==> src/rtl/spi_pwm_reg_config.sv <==
// SPI mode-0 write-only slave holding the PWM configuration registers.
// Pins are oversampled in clk; a write commits SYNC_STAGES+1 clk edges after ncs rises.
module spi_pwm_reg_config #(
  parameter int SYNC_STAGES = 2,
  parameter int NUM_REGS    = 5
) (
  input  logic       clk,
  input  logic       rst_n,
  input  logic       sclk,
  input  logic       copi,
  input  logic       ncs,
  output logic [7:0] en_reg_out_7_0,
  output logic [7:0] en_reg_out_15_8,
  output logic [7:0] en_reg_pwm_7_0,
  output logic [7:0] en_reg_pwm_15_8,
  output logic [7:0] pwm_duty_cycle,
  output logic       txn_done,
  output logic       txn_err
);

  typedef enum logic {IDLE, SHIFT} state_t;

  localparam int SW = $clog2(SYNC_STAGES + 1);
  localparam logic [SW-1:0] SETTLE = SW'(SYNC_STAGES);

  logic [SYNC_STAGES-1:0] sclk_sync, copi_sync, ncs_sync;
  logic                   sclk_d, ncs_d;
  logic                   sclk_s, copi_s, ncs_s;
  logic                   sclk_rise, ncs_rise, ncs_fall;
  logic [SW-1:0]          settle_q;
  logic                   armed_q;

  state_t      state_q, state_nxt;
  logic [4:0]  cnt_q, cnt_nxt;
  logic [15:0] shreg_q, shreg_nxt;
  logic        wr_en;
  logic        done_nxt, err_nxt;
  logic        addr_ok;
  logic [7:0]  regs_q [5];

  assign sclk_s = sclk_sync[SYNC_STAGES-1];
  assign copi_s = copi_sync[SYNC_STAGES-1];
  assign ncs_s  = ncs_sync[SYNC_STAGES-1];

  assign sclk_rise = sclk_s & ~sclk_d;
  assign ncs_rise  = ncs_s & ~ncs_d;
  assign ncs_fall  = ~ncs_s & ncs_d;

  always_ff @(posedge clk or negedge rst_n) begin
    if (!rst_n) begin
      sclk_sync <= '0;
      copi_sync <= '0;
      ncs_sync  <= '1;
      sclk_d    <= 1'b0;
      ncs_d     <= 1'b1;
    end else begin
      sclk_sync <= {sclk_sync[SYNC_STAGES-2:0], sclk};
      copi_sync <= {copi_sync[SYNC_STAGES-2:0], copi};
      ncs_sync  <= {ncs_sync[SYNC_STAGES-1-1:0], ncs};
      sclk_d    <= sclk_s;
      ncs_d     <= ncs_s;
    end
  end

  // The synchroniser comes out of reset holding ncs=1; if the pin is already
  // low that looks like a falling edge. Only accept frames once a real high
  // level on ncs has been seen after the chain has flushed its reset value.
  always_ff @(posedge clk or negedge rst_n) begin
    if (!rst_n) begin
      settle_q <= '0;
      armed_q  <= 1'b0;
    end else begin
      if (settle_q != SETTLE) settle_q <= settle_q + 1'b1;
      if (settle_q == SETTLE && ncs_s) armed_q <= 1'b1;
    end
  end

  assign addr_ok = (int'(shreg_q[14:8]) < NUM_REGS);

  always_comb begin
    state_nxt = state_q;
    cnt_nxt   = cnt_q;
    shreg_nxt = shreg_q;
    wr_en     = 1'b0;
    done_nxt  = 1'b0;
    err_nxt   = 1'b0;
    case (state_q)
      IDLE: begin
        if (ncs_fall && armed_q) begin
          state_nxt = SHIFT;
          cnt_nxt   = 5'd0;
          shreg_nxt = 16'h0000;
        end
      end
      SHIFT: begin
        // Frame end wins over a coincident sclk edge.
        if (ncs_rise) begin
          state_nxt = IDLE;
          if (cnt_q != 5'd16) begin
            err_nxt = 1'b1;
          end else if (shreg_q[15]) begin
            if (addr_ok) begin
              wr_en    = 1'b1;
              done_nxt = 1'b1;
            end else begin
              err_nxt = 1'b1;
            end
          end
        end else if (sclk_rise) begin
          shreg_nxt = {shreg_q[14:0], copi_s};
          if (cnt_q != 5'd17) cnt_nxt = cnt_q + 5'd1;
        end
      end
      default: state_nxt = IDLE;
    endcase
  end

  always_ff @(posedge clk or negedge rst_n) begin
    if (!rst_n) begin
      state_q  <= IDLE;
      cnt_q    <= 5'd0;
      shreg_q  <= 16'h0000;
      txn_done <= 1'b0;
      txn_err  <= 1'b0;
      for (int k = 0; k < 5; k++) regs_q[k] <= 8'h00;
    end else begin
      state_q  <= state_nxt;
      cnt_q    <= cnt_nxt;
      shreg_q  <= shreg_nxt;
      txn_done <= done_nxt;
      txn_err  <= err_nxt;
      for (int k = 0; k < 5; k++) begin
        if (wr_en && shreg_q[14:8] == 7'(k)) regs_q[k] <= shreg_q[7:0];
      end
    end
  end

  assign en_reg_out_7_0  = regs_q[0];
  assign en_reg_out_15_8 = regs_q[1];
  assign en_reg_pwm_7_0  = regs_q[2];
  assign en_reg_pwm_15_8 = regs_q[3];
  assign pwm_duty_cycle  = regs_q[4];

endmodule

==> config.mk <==
export PLATFORM = asap7
export DESIGN_NAME = spi_pwm_reg_config
export DESIGN_NICKNAME = d
export VERILOG_FILES = /design/src/rtl/spi_pwm_reg_config.sv
export SDC_FILE = /design/constraint.sdc
export NUM_CORES = 1
export LEC_CHECK = 0
export BUFFER_PORTS_ARGS = -buffer_cell BUFx2_ASAP7_75t_R
export CELL_PAD_IN_SITES_DETAIL_PLACEMENT = 0
export CELL_PAD_IN_SITES_GLOBAL_PLACEMENT = 1
export CORE_MARGIN = 1
export CORE_UTILIZATION = 30
export CORNER = BC
export CTS_CLUSTER_DIAMETER = 5
export CTS_CLUSTER_SIZE = 25
export DETAILED_ROUTE_END_ITERATION = 6
export PLACE_DENSITY = 0.65
export SLEW_MARGIN = 10
export SYNTH_ARGS = -nofsm -noshare
export SYNTH_HDL_FRONTEND = slang
export SYNTH_SLANG_ARGS = --single-unit
==> constraint.sdc <==
# times in ps, capacitances in fF
create_clock -name clk -period 258 [get_ports clk]
set_clock_uncertainty 20 [all_clocks]
set_input_delay 51.6 -clock clk [delete_from_list [all_inputs] [get_ports clk]]
set_output_delay 51.6 -clock clk [all_outputs]
set_load 0.5 [all_outputs]
# [Word-level counts from Yosys, hierarchy flattened]
# Index checks and enable logic that the tools add are counted.
[totals] regBits=75 output_inout_bits=42 elab_cells=71
[classes] addsub=2 n_lt_le_gt_ge=1 eq_ne=12 n_mux=22 n_bitwise=7 reduce_logical=10
[ops] op="two-way mux 16 bit" count=3
[ops] op="one-hot mux 16 bit (2 select lines)" count=1
[ops] op="two-way mux 5 bit" count=4
[ops] op="equality test 7 x 2 -> 1 bit (second input constant)" count=2
[ops] op="two-way mux 1 bit" count=12
[ops] op="!= test 5 bit (second input constant)" count=2
[ops] op="one-hot mux 5 bit (2 select lines)" count=1
[ops] op="!= test 2 bit (second input constant)" count=4
[ops] op="equality test 7 x 1 -> 1 bit (second input constant)" count=1
[ops] op="equality test 7 x 3 -> 1 bit (second input constant)" count=1
[ops] op="logical AND 1 bit" count=7
[ops] op="logical NOT 7 bit" count=1
[ops] op="less-than comparator 7 x 3 -> 1 bit (second input constant)" count=1
[ops] op="adder 5 x 1 -> 5 bit (second input constant)" count=1
[ops] op="NOT 1 bit" count=4
[ops] op="AND reduction 4 bit" count=1
[ops] op="bitwise AND 1 bit" count=3
[ops] op="AND reduction 3 bit" count=1
[ops] op="adder 2 x 1 -> 2 bit (second input constant)" count=1
[ops] op="equality test 2 bit (second input constant)" count=1
[ops] op="!= test 2 x 1 -> 1 bit (second input constant)" count=1
[ops] op="one-hot mux 1 bit (2 select lines)" count=1

# [Longest topological paths before layout]
# Gate-level depths: netlist of run 1.
[logic_depth] depth_word=7 mapped_depth=7

# [Worst setup path before layout of run 1]
# Ideal clock, no wire load.
[synth_timing] kind="reg2reg" start="reg ncs_sync[1]" end="reg regs_q, in the netlist en_reg_out_15_8[0]" setup_time_ps=14.6 arrival_ps=176.9 required_time_ps=223.4 slack_ps=46.4 stages_incl_launch_ff=7 n_path_buf=2 period_less_slack_ps=211.6 cell_sequence="DFFASRHQNx1 > INVx4 > AND4x1 > BUFx6f > AND5x2 > BUFx6f > OA21x2"
[synth_via] elab_chain_len=4
[synth_lines] element="start, declared" line_no="26" rtl="logic [SYNC_STAGES-1:0] sclk_sync, copi_sync, ncs_sync;"
[synth_lines] element="start signal, assigned" line_no="59" rtl="ncs_sync <= {ncs_sync[SYNC_STAGES-1-1:0], ncs};"
[synth_lines] element="bitwise AND 1 bit" line_no="46" rtl="assign ncs_rise = ncs_s & ~ncs_d;"
[synth_lines] element="two-way mux 1 bit" line_no="97" rtl="if (ncs_rise) begin"
[synth_lines] element="two-way mux 1 bit" line_no="87" rtl="case (state_q)"
[synth_lines] element="logical AND 1 bit" line_no="133" rtl="if (wr_en && shreg_q[14:8] == 7'(k)) regs_q[k] <= shreg_q[7:0];"
[synth_lines] element="end signal, assigned by index" line_no="133"
[synth_lines] element="end, declared" line_no="39" rtl="logic [7:0] regs_q [5];"
# Every way passes these cells.
# A chain may end at the register's enable or synchronous reset.

# [Final worst setup path of run 1]
[layout_timing] start="reg ncs_sync[1]" end="reg regs_q, in the netlist en_reg_out_15_8[7]"
# The elaborated chain is that of the path after synthesis.

==> results_dict.tcl, run 1 <==
set metrics [dict create \
    cts-root-buf "BUFx4" \
    yosys.area_share.simple_pct 17.3 \
    m4_length_um 51 \
    cts_hold_buf 7 \
    drt-m2-wl_um 373 \
    hold_class "primary input to asynchronous set/reset pin" \
    cp.required_ps 272 \
    hold_viol_final 0 \
    worst_pin_slew_ps 106 \
    setup_viol 0 \
    r2r_slack_ps 30 \
    placed_cell_area_um2 57.3 \
    yosysWarnings 1 \
    tritoncts "built" \
    drt_iter0_markers 112 \
    clock_sinks 75 \
    reg2reg_from "ncs_sync[1]$_DFF_PN1_" \
    finalCritPeriodShare_pct 88.3 \
    synth.yosys.seq_area_share_pct 57.3 \
    slew_headroom_pct 66.8 \
    syn_area_um2 49.7 \
    crit_path_max_fanout 16 \
    antenna_left 0 \
    end_kind "register" \
    cts_buffers 9 \
    diodes 0 \
    die_width_um 14.9 \
    synth_area_per_cell_um2 0.159 \
    ys_types 24 \
    grt_overflow 0 \
    ios 47 \
    grt_pass1_wl_um 1450 \
    fmax_mhz 4390 \
    synthAdderAreaFrac_pct 0 \
    final_area_um2 59.6 \
    finalSetupTns_ps 0 \
    area_growth_syn_to_layout_pct 19.9 \
    worst_r2r_path_depth 4 \
    yosys.area_share.xor_xnor_pct 0.323 \
    period_needed_ps 228 \
    htreeDepth 3 \
    clk_latency_ps 47 \
    drc 0 \
    rsz0062_at_grt "false" \
    layout-drive-gt1-share_pct 31.1 \
    cts_resized 0 \
    status "finished, final reports clean" \
    synth_comb_area_leader "simple AND/OR/NAND/NOR gates" \
    cellPowerDensity_nw_per_um2 11600 \
    cts_setup_buffers 0 \
    grtUsageTotal_pct 5.19 \
    synth_seq_cells 75 \
    grt_max_degree 34 \
    core_area_um2 162 \
    peakVddDrop_v 0.00264 \
    r2r_end "en_reg_out_15_8[7]$_DFFE_PN0P_" \
    die-area_um2 221 \
    drt-wirelength-per-cell_um 1.67 \
    p_leak_nw 28.8 \
    die_h_um 14.9 \
    cts.path.max_buffers 2 \
    row_count 47 \
    dr_wl_m3_um 433 \
    synth_compound_area_share_pct 15.4 \
    synth_cells 313 \
    routed_wl_um 887 \
    hpwl_um 611 \
    port_buffers 46 \
    drv_cap 0 \
    vias 3014 \
    start_util_pct 30.6 \
    fin_nets 438 \
    grt_pass1_vias 2763 \
    drv_slew 0 \
    vias_per_cell 5.67 \
    worstPathArrival_ps 242 \
    path_clk_slew_ps 17 \
    first_pass_iters 4 \
    place.gp.congestion 0.550 \
    cp-start-kind "register" \
    critical_path_class "register to register" \
]
## through the flow
stage / util, % / setup WS [ps] / hold slack [ps] / std cells / total power [mW]
floorplan: - / 46.4 / 5.81 / 387 / 0.371
global placement: 35.3 / 35.3 / 11.1 / 509 / 0.387
detailed placement: 35.3 / 34.3 / 11.1 / 509 / 0.387
CTS: 36.7 / 31.6 / 3.78 / 532 / 0.695
global route: 36.7 / 24.6 / 1.76 / 532 / 0.714
finish: 36.7 / 30.1 / 4.86 / 532 / 0.689
## how the worst max path moves through the flow
stage                          startpoint                             end  slack, ps  cells past startpoint
CTS                 ncs_sync[1]$_DFF_PN1_  en_reg_pwm_15_8[4]$_DFFE_PN0P_         32                      4
floorplan           ncs_sync[1]$_DFF_PN1_  en_reg_out_15_8[0]$_DFFE_PN0P_         46                      6
global route            state_q$_DFF_PN0_          shreg_q[3]$_DFFE_PN0P_         25                      5
finish              ncs_sync[1]$_DFF_PN1_  en_reg_out_15_8[7]$_DFFE_PN0P_         30                      4
global placement    ncs_sync[1]$_DFF_PN1_   en_reg_out_7_0[1]$_DFFE_PN0P_         35                      4
detailed placement  ncs_sync[1]$_DFF_PN1_  en_reg_pwm_15_8[6]$_DFFE_PN0P_         34                      4
## cells by family (layout without fill, tap and decap cells)
family          Yosys count  after routing
simple gates             83             83
buf+inv                  81            132
flops                    75             75
compound gates           72             72
other cells               1             75
xor+xnor                  1              1
## state kept, by name, indices dropped and copies added (netlist names)
register / count
en_reg_out_7_0: 8
ncs_sync: 2
en_reg_out_15_8: 8
shreg_q: 16
pwm_duty_cycle: 8
cnt_q: 5
state_q: 1
en_reg_pwm_7_0: 8
txn_done: 1
armed_q: 1
sclk_sync: 2
txn_err: 1
sclk_d: 1
settle_q: 2
en_reg_pwm_15_8: 8
copi_sync: 2
ncs_d: 1
## layer usage
layer | share of wire, % | vias to the layer above | track usage, %
M6 | 0 | 0 | 0
M1 | - | 1149 | -
M2 | 42 | 1717 | 11.9
M4 | 5.7 | 32 | 1.76
M3 | 49 | 116 | 9.97
M5 | 3.2 | 0 | 1.87
M7 | 0 | - | 0
## critical path, cell delays in order (launching register included)
cell and delay (ps):
DFFASRHQNx1 62, INVx4 10, AND4x1 40, AND5x2 53, OA21x2 24
## layout make-up
cell class | instances | area, um2
Tie cell | 75 | 3.28
Inverter | 58 | 2.61
Timing Repair Buffer | 58 | 4.36
Sequential cell | 75 | 28.4
Tap cell | 94 | 2.74
Clock buffer | 13 | 1.53
Clock inverter | 3 | 0.233
Multi-Input combinational cell | 156 | 16.4
Fill cell | 822 | 103
## placed cells by master (no fill, tap or decap), drive strengths merged, types with 2 or more instances in the layout
| master | instances |
|---|---|
| NOR2 | 3 |
| AND3 | 2 |
| OA21 | 45 |
| OR2 | 2 |
| INV | 61 |
| NAND2 | 41 |
| OAI21 | 19 |
| AND2 | 4 |
| DFFASRHQN | 75 |
| TIEHI | 75 |
| AO21 | 4 |
| OR4 | 2 |
| BUF | 71 |
| OR3 | 19 |
| AND4 | 4 |
| AOI21 | 3 |
| AND5 | 6 |
## where the power goes
group / leakage (nW) / total (mW) / switching [mW] / internal [mW]
Combinational: 19.7 / 0.0646 / 0.0445 / 0.0201
Clock: 1.39 / 0.308 / 0.156 / 0.151
Sequential: 7.73 / 0.316 / 0.0338 / 0.283
Total: 28.8 / 0.689 / 0.235 / 0.454
## Yosys cell counts
| library cell | number | area [um2] |
|---|---|---|
| OR2x2 | 2 | 0.175 |
| AOI21x1 | 3 | 0.350 |
| AND2x2 | 4 | 0.350 |
| BUFx2 | 11 | 0.802 |
| AO21x1 | 4 | 0.350 |
| OR4x2 | 1 | 0.117 |
| XOR2x2 | 1 | 0.160 |
| OR3x1 | 19 | 1.66 |
| OA21x2 | 45 | 4.59 |
| TIEHIx1 | 1 | 0.0437 |
| DFFASRHQNx1 | 75 | 28.4 |
| NAND2x1 | 41 | 3.59 |
| OR4x1 | 1 | 0.102 |
| OA211x2 | 1 | 0.117 |
| NOR2x1 | 3 | 0.262 |
| AND4x1 | 4 | 0.408 |
| INVx4 | 1 | 0.0875 |
| INVx3 | 1 | 0.0729 |
| BUFx3 | 6 | 0.525 |
| AND5x2 | 6 | 1.75 |
| INVx1 | 56 | 2.45 |
| OAI21x1 | 19 | 2.22 |
| BUFx6f | 6 | 0.875 |
| AND3x1 | 2 | 0.175 |
Power figures use the tool's default switching activity.
==> run 2, diff against run 1 <==
--- a/config.mk
+++ b/config.mk
@@ -15,6 +15,7 @@
 export CTS_CLUSTER_SIZE = 25
 export DETAILED_ROUTE_END_ITERATION = 6
 export PLACE_DENSITY = 0.65
+export RECOVER_POWER = 25
 export SLEW_MARGIN = 10
 export SYNTH_ARGS = -nofsm -noshare
 export SYNTH_HDL_FRONTEND = slang
==> constraint.sdc (replaced) <==
# times in ps, capacitances in fF
create_clock -name clk -period 258 [get_ports clk]
set_clock_uncertainty 20 [all_clocks]
set_input_delay 25.8 -clock clk [delete_from_list [all_inputs] [get_ports clk]]
set_output_delay 25.8 -clock clk [all_outputs]
set_load 0.5 [all_outputs]
==> run 2 against run 1 <==
Via count grew 0.53%. Critical path depth did not move. Sequential cell count did not move. Sequential power is essentially flat. Maximum frequency about the same. Die area did not move. First-iteration DRC count down 31%. Combinational power rose by 2%. Critical path type unchanged. Largest cell class unchanged.
==> results_dict.tcl, run 2 (synthesis results as in run 1) <==
set metrics [dict create \
    status "finished, final reports clean" \
    p_int_uw 422 \
    tritoncts "built" \
    vias_per_cell 5.63 \
    drv_slew 0 \
    p_switching_uw 236 \
    fin_nets 446 \
    slowest_delay_ps 62 \
    vias 3030 \
    fillerInstances 783 \
    final_cells 538 \
    die_h_um 14.9 \
    first_pass_iters 4 \
    hpwl_um 600 \
    slew_headroom_pct 60.9 \
    finalSetupTns_ps 0 \
    area_growth_syn_to_layout_pct 20.3 \
    register_area_um2 28.4 \
    critical_path_class "register to register" \
    antenna_left 0 \
    drt_iter0_markers 77 \
    drt-m2-wl_um 374 \
    layout-drive-gt1-share_pct 32.0 \
    worstPathArrival_ps 242 \
    grtUsageTotal_pct 5.22 \
    largest_reg_flops 16 \
    p_sw_share_pct 35.9 \
    diodes 0 \
    cts_resized 0 \
    layout_common_cells "DFFASRHQNx1, TIEHIx1, BUFx2, INVx1, OA21x2" \
    multiInputGateArea_um2 16.4 \
    path_cells "INVx4 -> AND4x1 -> AND5x2 -> OA21x2" \
    worst_pin_slew_ps 125 \
    grt_pass1_wl_um 1450 \
    drc 0 \
    end_kind "register" \
    cts.path.max_buffers 2 \
    clk_latency_ps 48 \
    p_comb_share_pct 10.0 \
    grt_max_degree 38 \
    clock_sinks 75 \
    die-area_um2 221 \
    cts_setup_buffers 0 \
    min_from "ncs" \
    placedCellCount 508 \
    rsz0062_at_grt "false" \
    path_buf_inv 1 \
    cts_hold_buf 16 \
    fmax_mhz 4390 \
    dr_wl_m3_um 431 \
    m4_length_um 61 \
    cts-root-buf "BUFx4" \
    htreeDepth 3 \
    path_clk_slew_ps 17 \
    port_buffers 46 \
    grt_pass1_vias 2809 \
    p_leak_nw 28.8 \
    cpMaxStageDelayCell "DFFASRHQNx1" \
    hold_class "primary input to register" \
    period_needed_ps 228 \
    drv_cap 0 \
    top_layer "M5" \
    post-route-util_pct 36.8 \
    reg2reg_from "ncs_sync[1]$_DFF_PN1_" \
    max_flop_register "shreg_q" \
    cp.required_ps 273 \
    routed_wl_um 895 \
    seqPwrFrac_pct 48.1 \
    core_area_um2 162 \
    place.gp.congestion 0.550 \
    pwr-share-clk_pct 41.9 \
    startpoint "ncs_sync[1]$_DFF_PN1_" \
    die_width_um 14.9 \
    grt_overflow 0 \
    start_util_pct 30.6 \
    critPathTopFamily "simple AND/OR/NAND/NOR gates" \
    peakVddDrop_v 0.00252 \
    setup_viol 0 \
    drt-wirelength-per-cell_um 1.66 \
    cp-start-kind "register" \
    cts_buffers 9 \
    hold_viol_final 0 \
    finalCritPeriodShare_pct 88.3 \
    crit_path_max_fanout 16 \
    row_count 47 \
    ios 47 \
    cellPowerDensity_nw_per_um2 11000 \
]
run 2: cell types whose count changed in the layout (fill, tap and decap cells not counted), sizes merged:
cell  previous run  this run
BUF             71        76
INV             61        62
run 2: layout make-up:
| class | instances | share of cell area, % |
|---|---|---|
| clock buffer | 10 | 1.93 |
| clock inverter | 4 | 0.537 |
| inverter | 58 | 4.37 |
| multi-input combinational | 156 | 27.4 |
| sequential | 75 | 47.6 |
| tap | 94 | 4.59 |
| tie | 75 | 5.49 |
| timing repair buffer | 66 | 8.10 |
run 2: final timing paths:
| path | end | slack, ps | cells past startpoint |
|---|---|---|---|
| min in group asynchronous | en_reg_pwm_15_8[3]$_DFFE_PN0P_ | 10 | 5 |
| worst min register to register | sclk_sync[1]$_DFF_PN0_ | 11 | 1 |
| worst max register to register | pwm_duty_cycle[1]$_DFFE_PN0P_ | 30 | 4 |
| worst max-delay path | pwm_duty_cycle[1]$_DFFE_PN0P_ | 30 | 4 |
| worst min-delay path | ncs_sync[0]$_DFF_PN1_ | 2 | 5 |
| max in group asynchronous | ncs_sync[0]$_DFF_PN1_ | 155 | 5 |
run 2: layer usage:
layer / GRT usage, % / vias up
M1: - / 1163
M2: 11.7 / 1707
M3: 10.2 / 128
M4: 1.90 / 32
M5: 1.85 / 0
M6: 0 / 0
M7: 0 / -
run 2: per-stage QoR:
stage / power, mW / area (um2) / hold WS [ps] / setup WS [ps]
floorplan: 0.371 / 52.9 / -20.0 / 46.4
global placement: 0.386 / 57.2 / 6.92 / 35.5
detailed placement: 0.387 / 57.2 / 6.92 / 33.8
CTS: 0.667 / 59.8 / 1.34 / 31.7
global route: 0.685 / 59.7 / 0.661 / 23.6
finish: 0.659 / 59.7 / 2.39 / 30.1
run 2: tightest hold or removal path, stage by stage:
cell,delay [ps]
BUFx2,10
BUFx2,12
BUFx2,12
BUFx2,12
BUFx2,12
run 2: power groups by stage:
stage	logic, mW	clock network [mW]	registers (mW)
after detailed placement	0.0618	0	0.325
after global routing	0.0707	0.295	0.318
after floorplan	0.0663	0	0.305
after CTS	0.0669	0.283	0.317
final	0.0660	0.276	0.317
after global placement	0.0612	0	0.325
==> run 3, diff against run 2 <==
--- a/config.mk
+++ b/config.mk
@@ -14,7 +14,7 @@
 export CTS_CLUSTER_DIAMETER = 5
 export CTS_CLUSTER_SIZE = 25
 export DETAILED_ROUTE_END_ITERATION = 6
-export PLACE_DENSITY = 0.65
+export PLACE_DENSITY = 0.61
 export RECOVER_POWER = 25
 export SLEW_MARGIN = 10
 export SYNTH_ARGS = -nofsm -noshare
==> run 3 against run 2 <==
Worst setup slack worse by 0.54 ps. Count of clock-buffer cells in the layout up 4. Wire length up 2.1%. First-iteration DRC count down 5.2%. Critical path type unchanged. Highest routed layer unchanged.
==> results_dict.tcl, run 3 (synthesis results as in run 1) <==
set metrics [dict create \
    status "finished, final reports clean" \
    worst_pin_slew_ps 113 \
    grtUsageTotal_pct 5.33 \
    layout-drive-gt1-share_pct 32.4 \
    drc 0 \
    ios 47 \
    fmax_mhz 4380 \
    max_flop_register "shreg_q" \
    p_sw_share_pct 33.3 \
    drt-m2-wl_um 366 \
    dr_wl_m3_um 465 \
    hpwl_um 610 \
    drt_iter0_markers 73 \
    drt-wirelength-per-cell_um 1.69 \
    vias 3044 \
    die_width_um 14.9 \
    grt_pass1_wl_um 1460 \
    crit_path_max_fanout 16 \
    fin_nets 447 \
    start_util_pct 30.6 \
    layout_common_cells "DFFASRHQNx1, TIEHIx1, BUFx2, INVx1, OA21x2" \
    die_h_um 14.9 \
    drv_cap 0 \
    hold_viol_final 0 \
    tritoncts "built" \
    clock_sinks 75 \
    core_area_um2 162 \
    diodes 0 \
    drv_slew 0 \
    seqPwrFrac_pct 44.7 \
    fillerInstances 834 \
    register_area_um2 28.4 \
    grt_pass1_vias 2832 \
    cp-start-kind "register" \
    rsz0062_at_grt "false" \
    antenna_left 0 \
    path_buf_inv 1 \
    cts_hold_buf 17 \
    vias_per_cell 5.63 \
    p_comb_share_pct 9.5 \
    port_buffers 46 \
    cellPowerDensity_nw_per_um2 11800 \
    cts_resized 0 \
    peakVddDrop_v 0.00345 \
    clk_latency_ps 47 \
    worstPathArrival_ps 242 \
    area_growth_syn_to_layout_pct 21.4 \
    multiInputGateArea_um2 16.4 \
    p_leak_nw 29.3 \
    cts.path.max_buffers 2 \
    cts_buffers 9 \
    grt_overflow 0 \
    cp.required_ps 272 \
    row_count 47 \
    die-area_um2 221 \
    finalCritPeriodShare_pct 88.6 \
    cts_setup_buffers 0 \
    p_switching_uw 236 \
    largest_reg_flops 16 \
    critical_path_class "register to register" \
    htreeDepth 3 \
    setup_viol 0 \
    path_clk_slew_ps 17 \
    holdWs_ps 3.43 \
    grt_max_degree 36 \
    first_pass_iters 3 \
    finalSetupTns_ps 0 \
    pwr-share-clk_pct 45.8 \
    end_kind "register" \
    cts-root-buf "BUFx4" \
    placed_cell_area_um2 57.3 \
    critPathTopFamily "simple AND/OR/NAND/NOR gates" \
    m4_length_um 53 \
    slowest_delay_ps 62 \
    period_needed_ps 228 \
    final_area_um2 60.3 \
    cpMaxStageDelayCell "DFFASRHQNx1" \
    slew_headroom_pct 64.6 \
    routed_wl_um 914 \
    p_int_uw 473 \
    path_cells "INVx4 -> AND4x1 -> AND5x2 -> OA21x2" \
    place.gp.congestion 0.547 \
    hold_class "primary input to register" \
]
-- run 3: area by class of cell --
| type | instances | share of cell area, % |
|---|---|---|
| timing repair buffer | 67 | 8.24 |
| multi-input combinational | 156 | 27.2 |
| clock buffer | 14 | 2.83 |
| tap | 94 | 4.55 |
| inverter | 58 | 4.33 |
| sequential | 75 | 47.1 |
| clock inverter | 2 | 0.314 |
| tie | 75 | 5.44 |
-- run 3: final timing paths --
| kind | from | to | depth (start not counted) | slack [ps] |
|---|---|---|---|---|
| worst max-delay path | ncs_sync[1]$_DFF_PN1_ | en_reg_out_7_0[6]$_DFFE_PN0P_ | 4 | 30 |
| worst min-delay path | copi | copi_sync[0]$_DFF_PN0_ | 5 | 3 |
| worst max register to register | ncs_sync[1]$_DFF_PN1_ | en_reg_out_7_0[6]$_DFFE_PN0P_ | 4 | 30 |
| worst min register to register | copi_sync[0]$_DFF_PN0_ | copi_sync[1]$_DFF_PN0_ | 1 | 11 |
| max in group asynchronous | rst_n | pwm_duty_cycle[1]$_DFFE_PN0P_ | 5 | 164 |
| min in group asynchronous | rst_n | ncs_d$_DFF_PN1_ | 5 | 5 |
-- run 3: stage by stage --
stage | power, mW | worst slack (ps) | util, % | cells
final | 0.709 | 29.5 | 37.1 | 541
after global routing | 0.735 | 25.4 | 37.1 | 541
after CTS | 0.716 | 29.7 | 37.2 | 541
after detailed placement | 0.388 | 33.4 | 35.3 | 508
after global placement | 0.387 | 33.8 | 35.3 | 508
after floorplan | 0.371 | 46.4 | - | 387
-- run 3: worst min-delay path, stage by stage --
cell	delay, ps
BUFx2	10
BUFx2	12
BUFx2	12
BUFx2	12
BUFx2	12
-- run 3: power groups by stage --
stage	clock (mW)	sequential [mW]	combinational (mW)
after floorplan	0	0.305	0.0663
after global placement	0	0.325	0.0623
after detailed placement	0	0.325	0.0628
after CTS	0.330	0.317	0.0687
after global routing	0.344	0.319	0.0721
final	0.325	0.317	0.0675
-- run 3: per-layer routing --
layer  vias to the layer above  share of wire [%]  global-route usage, %
M4                          37                5.8                   1.64
M3                         125                 51                   11.0
M6                           0                  0                      0
M1                        1167                  -                      -
M5                           0                3.2                   2.02
M7                           -                  0                      0
M2                        1715                 40                   11.3
